$ cat src/rtl/clk_div_pkg.sv
// Shared types and helpers for the multi-channel clock divider.
package clk_div_pkg;

  localparam int CW_DEF  = 32;
  localparam int CW_MAX  = 64;
  localparam int MIN_DIV = 2;

  typedef struct packed {
    logic [CW_MAX-1:0] div;
    logic [CW_MAX-1:0] high;
  } cfg_pair_t;

  // Force a usable (period, high) pair: period at least two cycles, high never beyond the period
  function automatic cfg_pair_t clamp_cfg(input logic [CW_MAX-1:0] div,
                                          input logic [CW_MAX-1:0] high);
    cfg_pair_t r;
    r.div  = (div < CW_MAX'(MIN_DIV)) ? CW_MAX'(MIN_DIV) : div;
    r.high = (high > r.div) ? r.div : high;
    return r;
  endfunction

endpackage

$ cat src/rtl/multi_clk_div_if.sv
// Configuration request channel shared by the requester and the divider block.
interface multi_clk_div_if #(
  parameter int NCH = 4,
  parameter int CW  = 32,
  parameter int CHW = (NCH > 1) ? $clog2(NCH) : 1
);

  logic           cfg_valid;
  logic           cfg_ready;
  logic [CHW-1:0] cfg_ch;
  logic [CW-1:0]  cfg_div;
  logic [CW-1:0]  cfg_high;

  modport master (output cfg_valid, cfg_ch, cfg_div, cfg_high, input cfg_ready);
  modport slave  (input cfg_valid, cfg_ch, cfg_div, cfg_high, output cfg_ready);

endinterface

$ cat src/rtl/clk_div_chan.sv
// One divider channel: counter, active config, one-deep pending config slot and registered outputs.
module clk_div_chan
  import clk_div_pkg::*;
#(
  parameter int          CW       = CW_DEF,
  parameter int unsigned DEF_DIV  = 100000000,
  parameter int unsigned DEF_HIGH = 50000000
) (
  input  logic          clk,
  input  logic          rst,
  input  logic          en,
  input  logic          acc,
  input  logic [CW-1:0] acc_div,
  input  logic [CW-1:0] acc_high,
  output logic          pend,
  output logic          clkout,
  output logic          tick,
  output logic [CW-1:0] cnt
);

  localparam cfg_pair_t     DEF_CFG  = clamp_cfg(CW_MAX'(DEF_DIV), CW_MAX'(DEF_HIGH));
  localparam logic [CW-1:0] RST_DIV  = CW'(DEF_CFG.div);
  localparam logic [CW-1:0] RST_HIGH = CW'(DEF_CFG.high);

  logic [CW-1:0] cnt_q, cnt_d;
  logic [CW-1:0] div_q, div_d;
  logic [CW-1:0] high_q, high_d;
  logic [CW-1:0] pdiv_q, pdiv_d;
  logic [CW-1:0] phigh_q, phigh_d;
  logic          pend_q, pend_d;
  logic          clkout_q, clkout_d;
  logic          tick_q, tick_d;

  logic          wrap;
  cfg_pair_t     acc_cfg;

  assign wrap    = (cnt_q == div_q - CW'(1));
  assign acc_cfg = clamp_cfg(CW_MAX'(acc_div), CW_MAX'(acc_high));

  if (CW < CW_MAX) begin : g_hi_sink
    logic unused_hi;
    assign unused_hi = ^{acc_cfg.div[CW_MAX-1:CW], acc_cfg.high[CW_MAX-1:CW]};
  end

  // Count, generate outputs from the pre-edge count, swap in pending config at a period boundary
  always_comb begin
    cnt_d    = '0;
    div_d    = div_q;
    high_d   = high_q;
    pdiv_d   = pdiv_q;
    phigh_d  = phigh_q;
    pend_d   = pend_q;
    clkout_d = 1'b0;
    tick_d   = 1'b0;
    if (en) begin
      clkout_d = (cnt_q < high_q);
      tick_d   = wrap;
      cnt_d    = wrap ? '0 : cnt_q + CW'(1);
    end
    if (pend_q && (!en || wrap)) begin
      div_d  = pdiv_q;
      high_d = phigh_q;
      pend_d = 1'b0;
    end
    if (acc && !pend_q) begin
      pend_d  = 1'b1;
      pdiv_d  = CW'(acc_cfg.div);
      phigh_d = CW'(acc_cfg.high);
    end
  end

  // Channel state register
  always_ff @(posedge clk or negedge rst) begin
    if (!rst) begin
      cnt_q    <= '0;
      div_q    <= RST_DIV;
      high_q   <= RST_HIGH;
      pdiv_q   <= RST_DIV;
      phigh_q  <= RST_HIGH;
      pend_q   <= 1'b0;
      clkout_q <= 1'b0;
      tick_q   <= 1'b0;
    end else begin
      cnt_q    <= cnt_d;
      div_q    <= div_d;
      high_q   <= high_d;
      pdiv_q   <= pdiv_d;
      phigh_q  <= phigh_d;
      pend_q   <= pend_d;
      clkout_q <= clkout_d;
      tick_q   <= tick_d;
    end
  end

  assign pend   = pend_q;
  assign clkout = clkout_q;
  assign tick   = tick_q;
  assign cnt    = cnt_q;

endmodule

$ cat src/rtl/multi_clk_div.sv
// N-channel programmable clock divider; the top only decodes config requests onto the channels.
module multi_clk_div
  import clk_div_pkg::*;
#(
  parameter int          NCH      = 4,
  parameter int          CW       = CW_DEF,
  parameter int unsigned DEF_DIV  = 100000000,
  parameter int unsigned DEF_HIGH = 50000000
) (
  input  logic              clk,
  input  logic              rst,
  input  logic [NCH-1:0]    en,
  multi_clk_div_if.slave    cfg,
  output logic [NCH-1:0]    clkout,
  output logic [NCH-1:0]    tick,
  output logic [NCH*CW-1:0] counter
);

  logic [NCH-1:0] pend_vec;
  logic [NCH-1:0] acc_vec;
  logic           ready;

  // Route the request to its channel; out-of-range channels are never ready
  always_comb begin
    ready   = 1'b0;
    acc_vec = '0;
    for (int i = 0; i < NCH; i++) begin
      if (int'(cfg.cfg_ch) == i) begin
        ready      = ~pend_vec[i];
        acc_vec[i] = cfg.cfg_valid & ~pend_vec[i];
      end
    end
  end

  assign cfg.cfg_ready = ready;

  for (genvar g = 0; g < NCH; g++) begin : g_chan
    clk_div_chan #(
      .CW       (CW),
      .DEF_DIV  (DEF_DIV),
      .DEF_HIGH (DEF_HIGH)
    ) u_chan (
      .clk      (clk),
      .rst      (rst),
      .en       (en[g]),
      .acc      (acc_vec[g]),
      .acc_div  (cfg.cfg_div),
      .acc_high (cfg.cfg_high),
      .pend     (pend_vec[g]),
      .clkout   (clkout[g]),
      .tick     (tick[g]),
      .cnt      (counter[g*CW +: CW])
    );
  end

endmodule

$ cat src/flat_wrapper.sv
// flat-port wrapper written by rule: the top's interface ports become plain ports
module multi_clk_div_flat import clk_div_pkg::*;
#(
  parameter int          NCH      = 4,
  parameter int          CW       = CW_DEF,
  parameter int unsigned DEF_DIV  = 100000000,
  parameter int unsigned DEF_HIGH = 50000000
)
  (clk, rst, en, clkout, tick, counter, cfg_cfg_valid, cfg_cfg_ch, cfg_cfg_div, cfg_cfg_high, cfg_cfg_ready);
  multi_clk_div_if #(.NCH(NCH), .CW(CW)) cfg_i ();
  input  logic clk;
  input  logic rst;
  input  logic [NCH-1:0] en;
  output logic [NCH-1:0] clkout;
  output logic [NCH-1:0] tick;
  output logic [NCH*CW-1:0] counter;
  input wire logic [$bits(cfg_i.cfg_valid)-1:0] cfg_cfg_valid;
  input wire logic [$bits(cfg_i.cfg_ch)-1:0] cfg_cfg_ch;
  input wire logic [$bits(cfg_i.cfg_div)-1:0] cfg_cfg_div;
  input wire logic [$bits(cfg_i.cfg_high)-1:0] cfg_cfg_high;
  output wire logic [$bits(cfg_i.cfg_ready)-1:0] cfg_cfg_ready;
  assign cfg_i.cfg_valid = cfg_cfg_valid;
  assign cfg_i.cfg_ch = cfg_cfg_ch;
  assign cfg_i.cfg_div = cfg_cfg_div;
  assign cfg_i.cfg_high = cfg_cfg_high;
  assign cfg_cfg_ready = cfg_i.cfg_ready;
  multi_clk_div #(.NCH(NCH), .CW(CW), .DEF_DIV(DEF_DIV), .DEF_HIGH(DEF_HIGH)) u_core (.clk(clk), .rst(rst), .en(en), .cfg(cfg_i), .clkout(clkout), .tick(tick), .counter(counter));
endmodule
$ cat config.mk
export PLATFORM = ihp-sg13g2
export DESIGN_NAME = multi_clk_div_flat
export DESIGN_NICKNAME = d
export VERILOG_FILES = /design/src/rtl/clk_div_pkg.sv /design/src/rtl/multi_clk_div_if.sv /design/src/rtl/clk_div_chan.sv /design/src/rtl/multi_clk_div.sv /design/src/flat_wrapper.sv
export SDC_FILE = /design/constraint.sdc
export NUM_CORES = 1
export LEC_CHECK = 0
export ABC_AREA = 1
export BUFFER_PORTS_ARGS = -buffer_cell sg13g2_buf_2
export CELL_PAD_IN_SITES_DETAIL_PLACEMENT = 0
export CELL_PAD_IN_SITES_GLOBAL_PLACEMENT = 2
export CORE_MARGIN = 20
export CORE_UTILIZATION = 43
export CTS_CLUSTER_DIAMETER = 200
export DETAILED_ROUTE_END_ITERATION = 16
export GPL_TIMING_DRIVEN = 0
export HOLD_SLACK_MARGIN = 0.03
export PLACE_DENSITY = 0.87
export SYNTH_ARGS = -nofsm -noshare
export SYNTH_HDL_FRONTEND = slang
export SYNTH_SLANG_ARGS = --single-unit
export TNS_END_PERCENT = 100
$ cat constraint.sdc
create_clock -name clk -period 5.8 [get_ports clk]
set_input_delay 0.58 -clock clk [delete_from_list [all_inputs] [get_ports clk]]
set_output_delay 0.58 -clock clk [all_outputs]
set_load 0.02 [all_outputs]
==> run metrics, run 1 <==
status complete, but fails checks; violated checks fanout limit; routed wl Metal3 about 75 mm; Bufs and invs on worst path 6; routability cong. slightly below 0.5; Psw between 0.002 and 0.003 W; total track usage 0.110; Yosys cell types 34; Synth-to-Final Area Change 14.1%; Cell Rows 100; Sequential Power Share 0.560; RR Startpoint u_core.g_chan[2].u_chan.div_q[0]; Cells after Synth roughly 4,200; largest net degree at the start of global routing 17; io pins 210; Starting Density 0.436; Die Area 179,000 µm²; layout net count roughly 4,800; cts hold-fix bufs 0; final hold vios 0; Placed Instance Area 66,700 µm²; Max-Cap Viols 0; WL Metal2 around 75 mm; Setup WS post-layout 1470 ps; DRT Wirelength 152 mm; fin crit share 0.747; Setup TNS Final 0 ps; post-synthesis register bit count ~650; vias in the first global route between 20,000 and 30,000; Detail Route Antenna Nets 0; Clk Latency, worst-skew pair 350 ps; first-pass GRT wire length about 220 mm; ratio of cells with drive above 1 in the final layout 0.159; worst reg-to-reg setup slack around 1500 ps; Die Y around 420 µm; Comb power frac 0.132; Sw Share 0.214; ys flop type dfrbpq_1; Reg-to-Reg End u_core.g_chan[2].u_chan.div_q[28]; I/O Buffers between 150 and 200; num tapcells 0; PwrDens about 190 nW/µm²; Seq. cell area roughly 32,000 µm²; pre-CTS setup slack approximately 1500 ps; WP data required about 6000 ps; H-tree levels 4; Slew Viols, Final 0; dpl hpwl around 120 mm; final worst path period need between 4000 and 5000 ps; Final Skew between 10 and 15 ps; Critical Path Source Type flop; drt wl/cell ~32 µm; Worst Tran Pin Value 950 ps; TritonCTS clock tree done; Ys Warns 1; Leak 4940 nW; routed length on Metal4 2.67 mm; Post CTS Setup Buffer Count 0; cts bufs inserted 99; fmax roughly 0.23 GHz; First DRT Iteration DRCs roughly 1,300; VDD IR-drop max approximately 11 mV; Avg Cell Area, Syn between 15 and 20 µm²; n_diodes 0; post-synthesis sequential area ratio 0.507; initial antenna violation count 0; Worst path slowest cell buf_1; CORE AREA roughly 140,000 µm²; CP most frequent cell nand2_2; Crit Path Class reg2reg; Root Driver buf_16; CTS clk-pin slew, worst paths 30 ps; critical path peak fanout 8; hold_ws approximately 280 ps; cell area after synthesis 63,000 µm²; Worst Hold Depth 2; Multi-input gate area roughly 25,000 µm²; # DRC 0; worst hold start u_core.g_chan[1].u_chan.high_q[8]; vias per inst roughly 6.0; critical path endpoint category flop; Reg2Reg Depth 29; endpoints failing setup 0; pins over their fanout limit 1; Detailed Routing Iterations Pass 1 5; clock tree buffer depth 3; grt total ovfl 0; filler instances 8,508; Clk pwr share 0.308; RSZ-0062 raised after global routing false; Hold EP u_core.g_chan[1].u_chan.high_q[8]; hold crit path type reg2reg; Die Width between 400 and 500 µm; CP max stage delay 390 ps; Slew headroom 0.621; Internal between 0.01 and 0.015 W; Crit path max-delay family simple AND/OR/NAND/NOR gates; Post-CTS Resized 0; CTS sink cnt ~650; vias about 29,000; Final Cell Area approximately 72,000 µm²; Syn Nets approximately 4,300; Critical Path AT roughly 4600 ps
[tightest hold or removal path: cells and delay by family (launching register included)]
family        cells  cell delay (ps)
simple gates      2               80
flops             1              170
[layer usage]
metal   track usage  part of all wire  up-vias
Metal5      0.00133            0.0038        -
Metal3        0.196              0.49      436
Metal1            -                 -    15100
Metal4    0.0000936             0.018       18
Metal2        0.246              0.49    13300
[stage by stage]
stage               cells  utilization  total power, W
detailed placement   4652        0.462         0.00964
CTS                  4766        0.497          0.0139
floorplan            4186            -         0.00898
global route         4766        0.497          0.0144
global placement     4378        0.448         0.00973
finish               4766        0.497          0.0139
[power groups by stage]
stage / registers (W) / clock network, W / logic [W]
after floorplan: 0.00765 / 0 / 0.00133
after global placement: 0.00801 / 0 / 0.00172
after detailed placement: 0.00782 / 0 / 0.00182
after CTS: 0.00778 / 0.00428 / 0.00183
after global routing: 0.00785 / 0.00445 / 0.00207
final: 0.00777 / 0.00427 / 0.00183
[Yosys cell counts, types with 12 or more instances]
cell / n / area, µm²
a21oi_1: 193 / 1750
a22oi_1: 63 / 683
buf_1: 180 / 1310
buf_16: 13 / 590
buf_2: 25 / 227
buf_4: 73 / 1060
buf_8: 26 / 613
dfrbpq_1: 652 / 31900
inv_1: 369 / 2010
nand2_1: 842 / 6110
nand2_2: 231 / 2510
nand2b_1: 46 / 417
nand3_1: 370 / 3360
nand4_1: 42 / 457
nor2_1: 427 / 3100
nor2_2: 47 / 512
nor2b_1: 16 / 145
nor3_1: 157 / 1420
nor3_2: 14 / 229
nor4_1: 15 / 163
o21ai_1: 202 / 1830
xnor2_1: 119 / 1730
xor2_1: 12 / 174
[cell type report]
class	count	area share
inverters	380	0.0291
clock buffers	113	0.0714
flip-flops and latches	652	0.445
clock inverters	1	0.000152
plain buffers	317	0.0528
repair buffers	466	0.0519
multi-input cells	2837	0.350
[placed cells by master (no fill, tap or decap), types with 2 or more instances in the layout]
master,netlist,final
nor3_1,157,157
buf_16,13,126
nand4_1,42,42
nand2b_1,46,46
buf_8,26,26
nand2_1,842,842
nand3b_1,10,10
a21o_1,2,2
buf_1,180,454
inv_2,11,11
o21ai_1,202,202
nor2b_2,5,5
nand2b_2,4,4
a21oi_1,193,193
and2_1,6,6
nor3_2,14,14
a22oi_1,63,63
nand3_1,370,370
nor4_2,3,3
buf_4,73,73
dfrbpq_1,652,652
xnor2_1,119,119
nand2_2,231,231
nor4_1,15,15
nor2_1,427,427
inv_1,369,369
xor2_1,12,12
nor2_2,47,47
nor2b_1,16,16
a221oi_1,7,7
buf_2,25,217
and4_1,2,2
[sequential cells by signal, summed over array words and instances (netlist names)]
name and count:
u_core.g_chan.u_chan.cnt 128, u_core.g_chan.u_chan.div_q 128, u_core.g_chan.u_chan.high_q 128, u_core.g_chan.u_chan.pdiv_q 128, u_core.g_chan.u_chan.phigh_q 128, u_core.g_chan.u_chan.clkout 4
u_core.g_chan.u_chan.pend 4, u_core.g_chan.u_chan.tick 4
[worst max path at each step]
stage	slack (ps)	startpoint	depth (start not counted)	end
after floorplan	2850	u_core.g_chan[2].u_chan.div_q[0]	27	u_core.g_chan[2].u_chan.div_q[0]
after global placement	-3550	rst	1	u_core.g_chan[1].u_chan.cnt[14]
after detailed placement	1460	u_core.g_chan[2].u_chan.div_q[0]	29	u_core.g_chan[2].u_chan.div_q[15]
after CTS	1450	u_core.g_chan[2].u_chan.div_q[0]	29	u_core.g_chan[2].u_chan.div_q[28]
after global routing	1060	u_core.g_chan[3].u_chan.div_q[0]	28	u_core.g_chan[3].u_chan.div_q[5]
final	1470	u_core.g_chan[2].u_chan.div_q[0]	29	u_core.g_chan[2].u_chan.div_q[28]
[kinds of logic (layout without fill, tap and decap cells)]
kind of cell | after synthesis | after routing | share of synthesized area
buf+inv | 697 | 1277 | 0.0934
flops | 652 | 652 | 0.507
xor+xnor | 131 | 131 | 0.0302
compound gates | 467 | 467 | 0.0698
simple gates | 2239 | 2239 | 0.299
Note: power is estimated with default switching activity, not from simulation.
==> inputs of run 2 (changes only) <==
--- a/config.mk
+++ b/config.mk
@@ -10,12 +10,12 @@
 export CELL_PAD_IN_SITES_DETAIL_PLACEMENT = 0
 export CELL_PAD_IN_SITES_GLOBAL_PLACEMENT = 2
 export CORE_MARGIN = 20
-export CORE_UTILIZATION = 43
+export CORE_UTILIZATION = 36
 export CTS_CLUSTER_DIAMETER = 200
 export DETAILED_ROUTE_END_ITERATION = 16
 export GPL_TIMING_DRIVEN = 0
 export HOLD_SLACK_MARGIN = 0.03
-export PLACE_DENSITY = 0.87
+export PLACE_DENSITY = 0.77
 export SYNTH_ARGS = -nofsm -noshare
 export SYNTH_HDL_FRONTEND = slang
 export SYNTH_SLANG_ARGS = --single-unit
==> constraint.sdc (replaced) <==
create_clock -name clk -period 3.86 [get_ports clk]
set_input_delay 0.386 -clock clk [delete_from_list [all_inputs] [get_ports clk]]
set_output_delay 0.386 -clock clk [all_outputs]
set_load 0.02 [all_outputs]
==> run 2 against run 1 <==
The flow still finishes with violations (fanout limit). Sequential share of layout area is 1.1 points lower. Critical path depth up 3. Final cell count grew 2.1%. Combinational power increased by 57%. First-iteration DRC count grew 6.7%. Core utilization decreased by 7.0 points. Critical path type unchanged. Largest cell class unchanged.
==> run metrics, run 2 (same netlist as run 1, synthesis figures left out) <==
CP most frequent cell buf_1; endpoints failing setup 0; Multi-input gate area between 20,000 and 30,000 µm²; Setup WS post-layout roughly 230 ps; CTS clk-pin slew, worst paths 20 ps; layout net count roughly 4,900; Detail Route Antenna Nets 0; H-tree levels 4; Max-Cap Viols 0; vias per inst about 6.0; num tapcells 0; clock tree buffer depth 3; critical path endpoint category flop; CP max stage delay around 230 ps; Slew Viols, Final 0; Slew headroom 0.659; highest-count cells in the layout ignoring fill and taps 809 x nand2_1, 645 x dfrbpq_1, 487 x buf_1; Leak 6560 nW; Clk Latency, worst-skew pair roughly 360 ps; hold crit path type in2reg; routability cong. roughly 0.48; violated checks fanout limit; First DRT Iteration DRCs around 1,400; final worst path period need 3630 ps; vias ~29,000; total track usage 0.0974; pre-CTS setup slack -556 ps; DRT Wirelength between 150 and 200 mm; Final Cell Area 73,600 µm²; Placed Instance Area 66,700 µm²; Tot Pwr approximately 0.021 W; largest net degree at the start of global routing 17; Cell Rows roughly 110; # DRC 0; first-pass GRT wire length between 200 and 250 mm; I/O Buffers between 150 and 200; pins over their fanout limit 1; Worst path slowest cell nand4_1; RSZ-0062 raised after global routing true; CORE AREA 172,000 µm²; Seq. cell area between 30,000 and 40,000 µm²; grt total ovfl 0; Root Driver buf_16; CTS sink cnt 652; ratio of cells with drive above 1 in the final layout 0.180; VDD IR-drop max around 13 mV; initial antenna violation count 10; cts bufs inserted 99; critical path peak fanout 4; Critical Path Source Type flop; Die Width 458 µm; Starting Density 0.366; WP data required just over 4000 ps; Synth-to-Final Area Change 16.9%; Final Skew 9.64 ps; Worst Tran Pin Value between 800 and 900 ps; Detailed Routing Iterations Pass 1 5; io pins 210; dpl hpwl approximately 120 mm; Die Area 210,000 µm²; filler instances approximately 11,000; commonest non-fill, non-tap cell in the layout nand2_1; Critical Path AT roughly 3900 ps; final hold vios 0; fin crit share 0.939; status complete, but fails checks; vias in the first global route ~30,000; Die Y between 400 and 500 µm; TritonCTS clock tree done; hold_ws roughly 200 ps; fmax about 0.28 GHz; Crit Path Class reg2reg; utilization after layout 0.428; PwrDens 285 nW/µm²; drt wl/cell 33.0 µm
-- run 2: cell type report --
cell class / instances / area share
Sequential cell: 652 / 0.434
Multi-Input combinational cell: 2837 / 0.344
Timing Repair Buffer: 568 / 0.0716
Clock buffer: 113 / 0.0696
Buffer: 316 / 0.0522
Inverter: 380 / 0.0284
Clock inverter: 1 / 0.000148
Antenna cell: 1 / 0.0000739
-- run 2: worst paths after layout --
| path | startpoint | depth (start not counted) | slack, ps | to |
|---|---|---|---|---|
| setup / recovery | u_core.g_chan[2].u_chan.div_q[1] | 32 | 230 | u_core.g_chan[2].u_chan.tick |
| hold / removal | en[2] | 3 | 200 | u_core.g_chan[2].u_chan.tick |
| setup reg to reg | u_core.g_chan[2].u_chan.div_q[1] | 32 | 230 | u_core.g_chan[2].u_chan.tick |
| hold reg to reg | u_core.g_chan[2].u_chan.div_q[26] | 2 | 280 | u_core.g_chan[2].u_chan.div_q[26] |
| max in group asynchronous | rst | 7 | 1990 | u_core.g_chan[1].u_chan.high_q[30] |
| min in group asynchronous | rst | 3 | 700 | u_core.g_chan[3].u_chan.cnt[28] |
-- run 2: metal layers --
metal | vias to the layer above | track usage | routed length [µm]
Metal5 | - | 0.00111 | 759
Metal4 | 48 | 0.00200 | 4130
Metal3 | 475 | 0.169 | 75400
Metal2 | 13500 | 0.222 | 80300
Metal1 | 15300 | - | -
-- run 2: through the flow --
stage	setup TNS, ps	std cells
floorplan	0	4186
global placement	-3208790	4378
detailed placement	-76940	4649
CTS	0	4777
global route	-5240	4867
finish	0	4868
-- run 2: what timing repair did --
item                                    4_1_cts  5_1_grt
endpoints found under the setup margin      305      367
gates cloned                                  0        0
pin swaps                                    11       65
gates resized for setup                      22      173
setup buffers                                14       91
hold buffers                                  0        0
-- run 2: critical path, delay by kind of cell, from the launching register on --
kind	cells	cell delay (ps)
flops	1	210
simple gates	19	2320
buf+inv	12	860
xor+xnor	1	110
-- run 2: power by group --
group	internal, W	switching, W	total (W)
Sequential	0.0110	0.000710	0.0117
Clock	0.00425	0.00217	0.00642
Combinational	0.00124	0.00164	0.00288
==> inputs of run 3 (changes only) <==
--- a/config.mk
+++ b/config.mk
@@ -12,10 +12,12 @@
 export CORE_MARGIN = 20
 export CORE_UTILIZATION = 36
 export CTS_CLUSTER_DIAMETER = 200
+export CTS_CLUSTER_SIZE = 5
 export DETAILED_ROUTE_END_ITERATION = 16
 export GPL_TIMING_DRIVEN = 0
 export HOLD_SLACK_MARGIN = 0.03
 export PLACE_DENSITY = 0.77
+export RECOVER_POWER = 100
 export SYNTH_ARGS = -nofsm -noshare
 export SYNTH_HDL_FRONTEND = slang
 export SYNTH_SLANG_ARGS = --single-unit
==> run 3 against run 2 <==
Final cell count up 1.4%. Global-route usage up 0.13 points. Core utilization up 1.7 points. Wire length up 0.99%. The run still ends with fanout limit unresolved. Hold slack worse by 50 ps. Combinational power about the same. Critical path type unchanged.
==> run metrics, run 3 (same netlist as run 1, synthesis figures left out) <==
H-tree levels 5; fmax between 0.2 and 0.3 GHz; status complete, but fails checks; Seq. cell area about 32,000 µm²; highest-count cells in the layout ignoring fill and taps 809 x nand2_1, 646 x dfrbpq_1, 625 x buf_1; Cell Rows roughly 110; clock tree buffer depth 4; Tot Pwr about 0.024 W; # DRC 0; Setup WS post-layout about 230 ps; Root Driver buf_16; critical path peak fanout 4; Synth-to-Final Area Change 21.7%; Slew headroom 0.670; Max-Cap Viols 0; Starting Density 0.366; cts hold-fix bufs 0; final hold vios 0; CTS clk-pin slew, worst paths 20 ps; CP max stage delay 230 ps; Crit Path Class reg2reg; first-pass GRT wire length ~230 mm; pins over their fanout limit 1; Setup TNS Final 0 ps; grt total ovfl 0; Detailed Routing Iterations Pass 1 4; I/O Buffers roughly 190; ratio of cells with drive above 1 in the final layout 0.162; RSZ-0062 raised after global routing true; Clk Latency, worst-skew pair about 410 ps; num tapcells 0; Worst Tran Pin Value 827 ps; DRT Wirelength roughly 160 mm; CTS sink cnt 652; routability cong. 0.482; pre-CTS setup slack -556 ps; io pins 210; Slew Viols, Final 0; Worst path slowest cell nand4_1; initial antenna violation count 10; vias 29,400; CORE AREA 172,000 µm²; PwrDens roughly 320 nW/µm²; violated checks fanout limit; hold_ws 147 ps; First DRT Iteration DRCs about 1,400; drt wl/cell approximately 33 µm; VDD IR-drop max roughly 9.6 mV; TritonCTS clock tree done; utilization after layout 0.445; vias per inst between 5 and 6; endpoints failing setup 0; WP data required 4150 ps; largest net degree at the start of global routing 17; Multi-input gate area between 20,000 and 30,000 µm²; Die Width around 460 µm; Leak 6450 nW; critical path endpoint category flop; fin crit share 0.941; filler instances 10,500; dpl hpwl approximately 120 mm; Critical Path Source Type flop; Critical Path AT approximately 3900 ps; final worst path period need about 3600 ps; commonest non-fill, non-tap cell in the layout nand2_1; layout net count 5,004; Detail Route Antenna Nets 0; Die Y 458 µm; cts bufs inserted 180; Die Area ~210,000 µm²; total track usage 0.0987; CP most frequent cell buf_1; hold crit path type in2reg; Final Skew approximately 12 ps; vias in the first global route between 30,000 and 40,000
[run 3: cell count changes in the layout (fill, tap and decap cells not counted), sizes merged]
cell | previous run | this run
antennanp | 1 | 2
inv | 381 | 380
buf | 997 | 1064
[run 3: worst max-delay path, delay by kind of cell, from the launching register on]
kind	cells	cell delay (ps)
buffers and inverters	12	860
DFF	1	210
xor gates and xnor gates	1	110
and+or+nand+nor	19	2320
[run 3: repair_timing]
item | 4_1_cts | 5_1_grt
endpoints found under the setup margin | 305 | 370
pin swaps | 11 | 62
gates cloned | 0 | 0
gates resized for setup | 22 | 172
setup buffers | 14 | 87
[run 3: metrics by stage]
stage | std cells | cell area (µm²)
2_1_floorplan | 4186 | 63000
3_3_place_gp | 4378 | 64700
3_5_place_dp | 4649 | 66700
4_1_cts | 4847 | 75200
5_1_grt | 4933 | 76600
6_report | 4935 | 76600
[run 3: final timing paths]
path	startpoint	to	slack (ps)	cells past startpoint
worst min register to register	u_core.g_chan[0].u_chan.high_q[12]	u_core.g_chan[0].u_chan.high_q[12]	280	2
max in group asynchronous	rst	u_core.g_chan[1].u_chan.pdiv_q[20]	1920	7
worst max register to register	u_core.g_chan[2].u_chan.div_q[1]	u_core.g_chan[2].u_chan.tick	230	32
worst min-delay path	en[2]	u_core.g_chan[2].u_chan.tick	150	3
worst max-delay path	u_core.g_chan[2].u_chan.div_q[1]	u_core.g_chan[2].u_chan.tick	230	32
min in group asynchronous	rst	u_core.g_chan[3].u_chan.cnt[28]	720	3
[run 3: area by class of cell]
type / instances / area share
inverter: 380 / 0.0273
multi-input combinational: 2837 / 0.330
sequential: 652 / 0.417
timing repair buffer: 563 / 0.0651
buffer: 317 / 0.0516
clock buffer: 184 / 0.109
antenna: 2 / 0.000142
[run 3: power by group]
group	total [W]	internal, W	switching (W)
sequential	0.0117	0.0110	0.000707
clock	0.00962	0.00690	0.00272
combinational	0.00289	0.00125	0.00164
[run 3: routing by layer]
metal,vias up,track usage,routed length (µm)
Metal1,15500,-,-
Metal2,13500,0.224,81700
Metal3,420,0.171,75900
Metal4,50,0.00279,3760
Metal5,-,0.00137,866
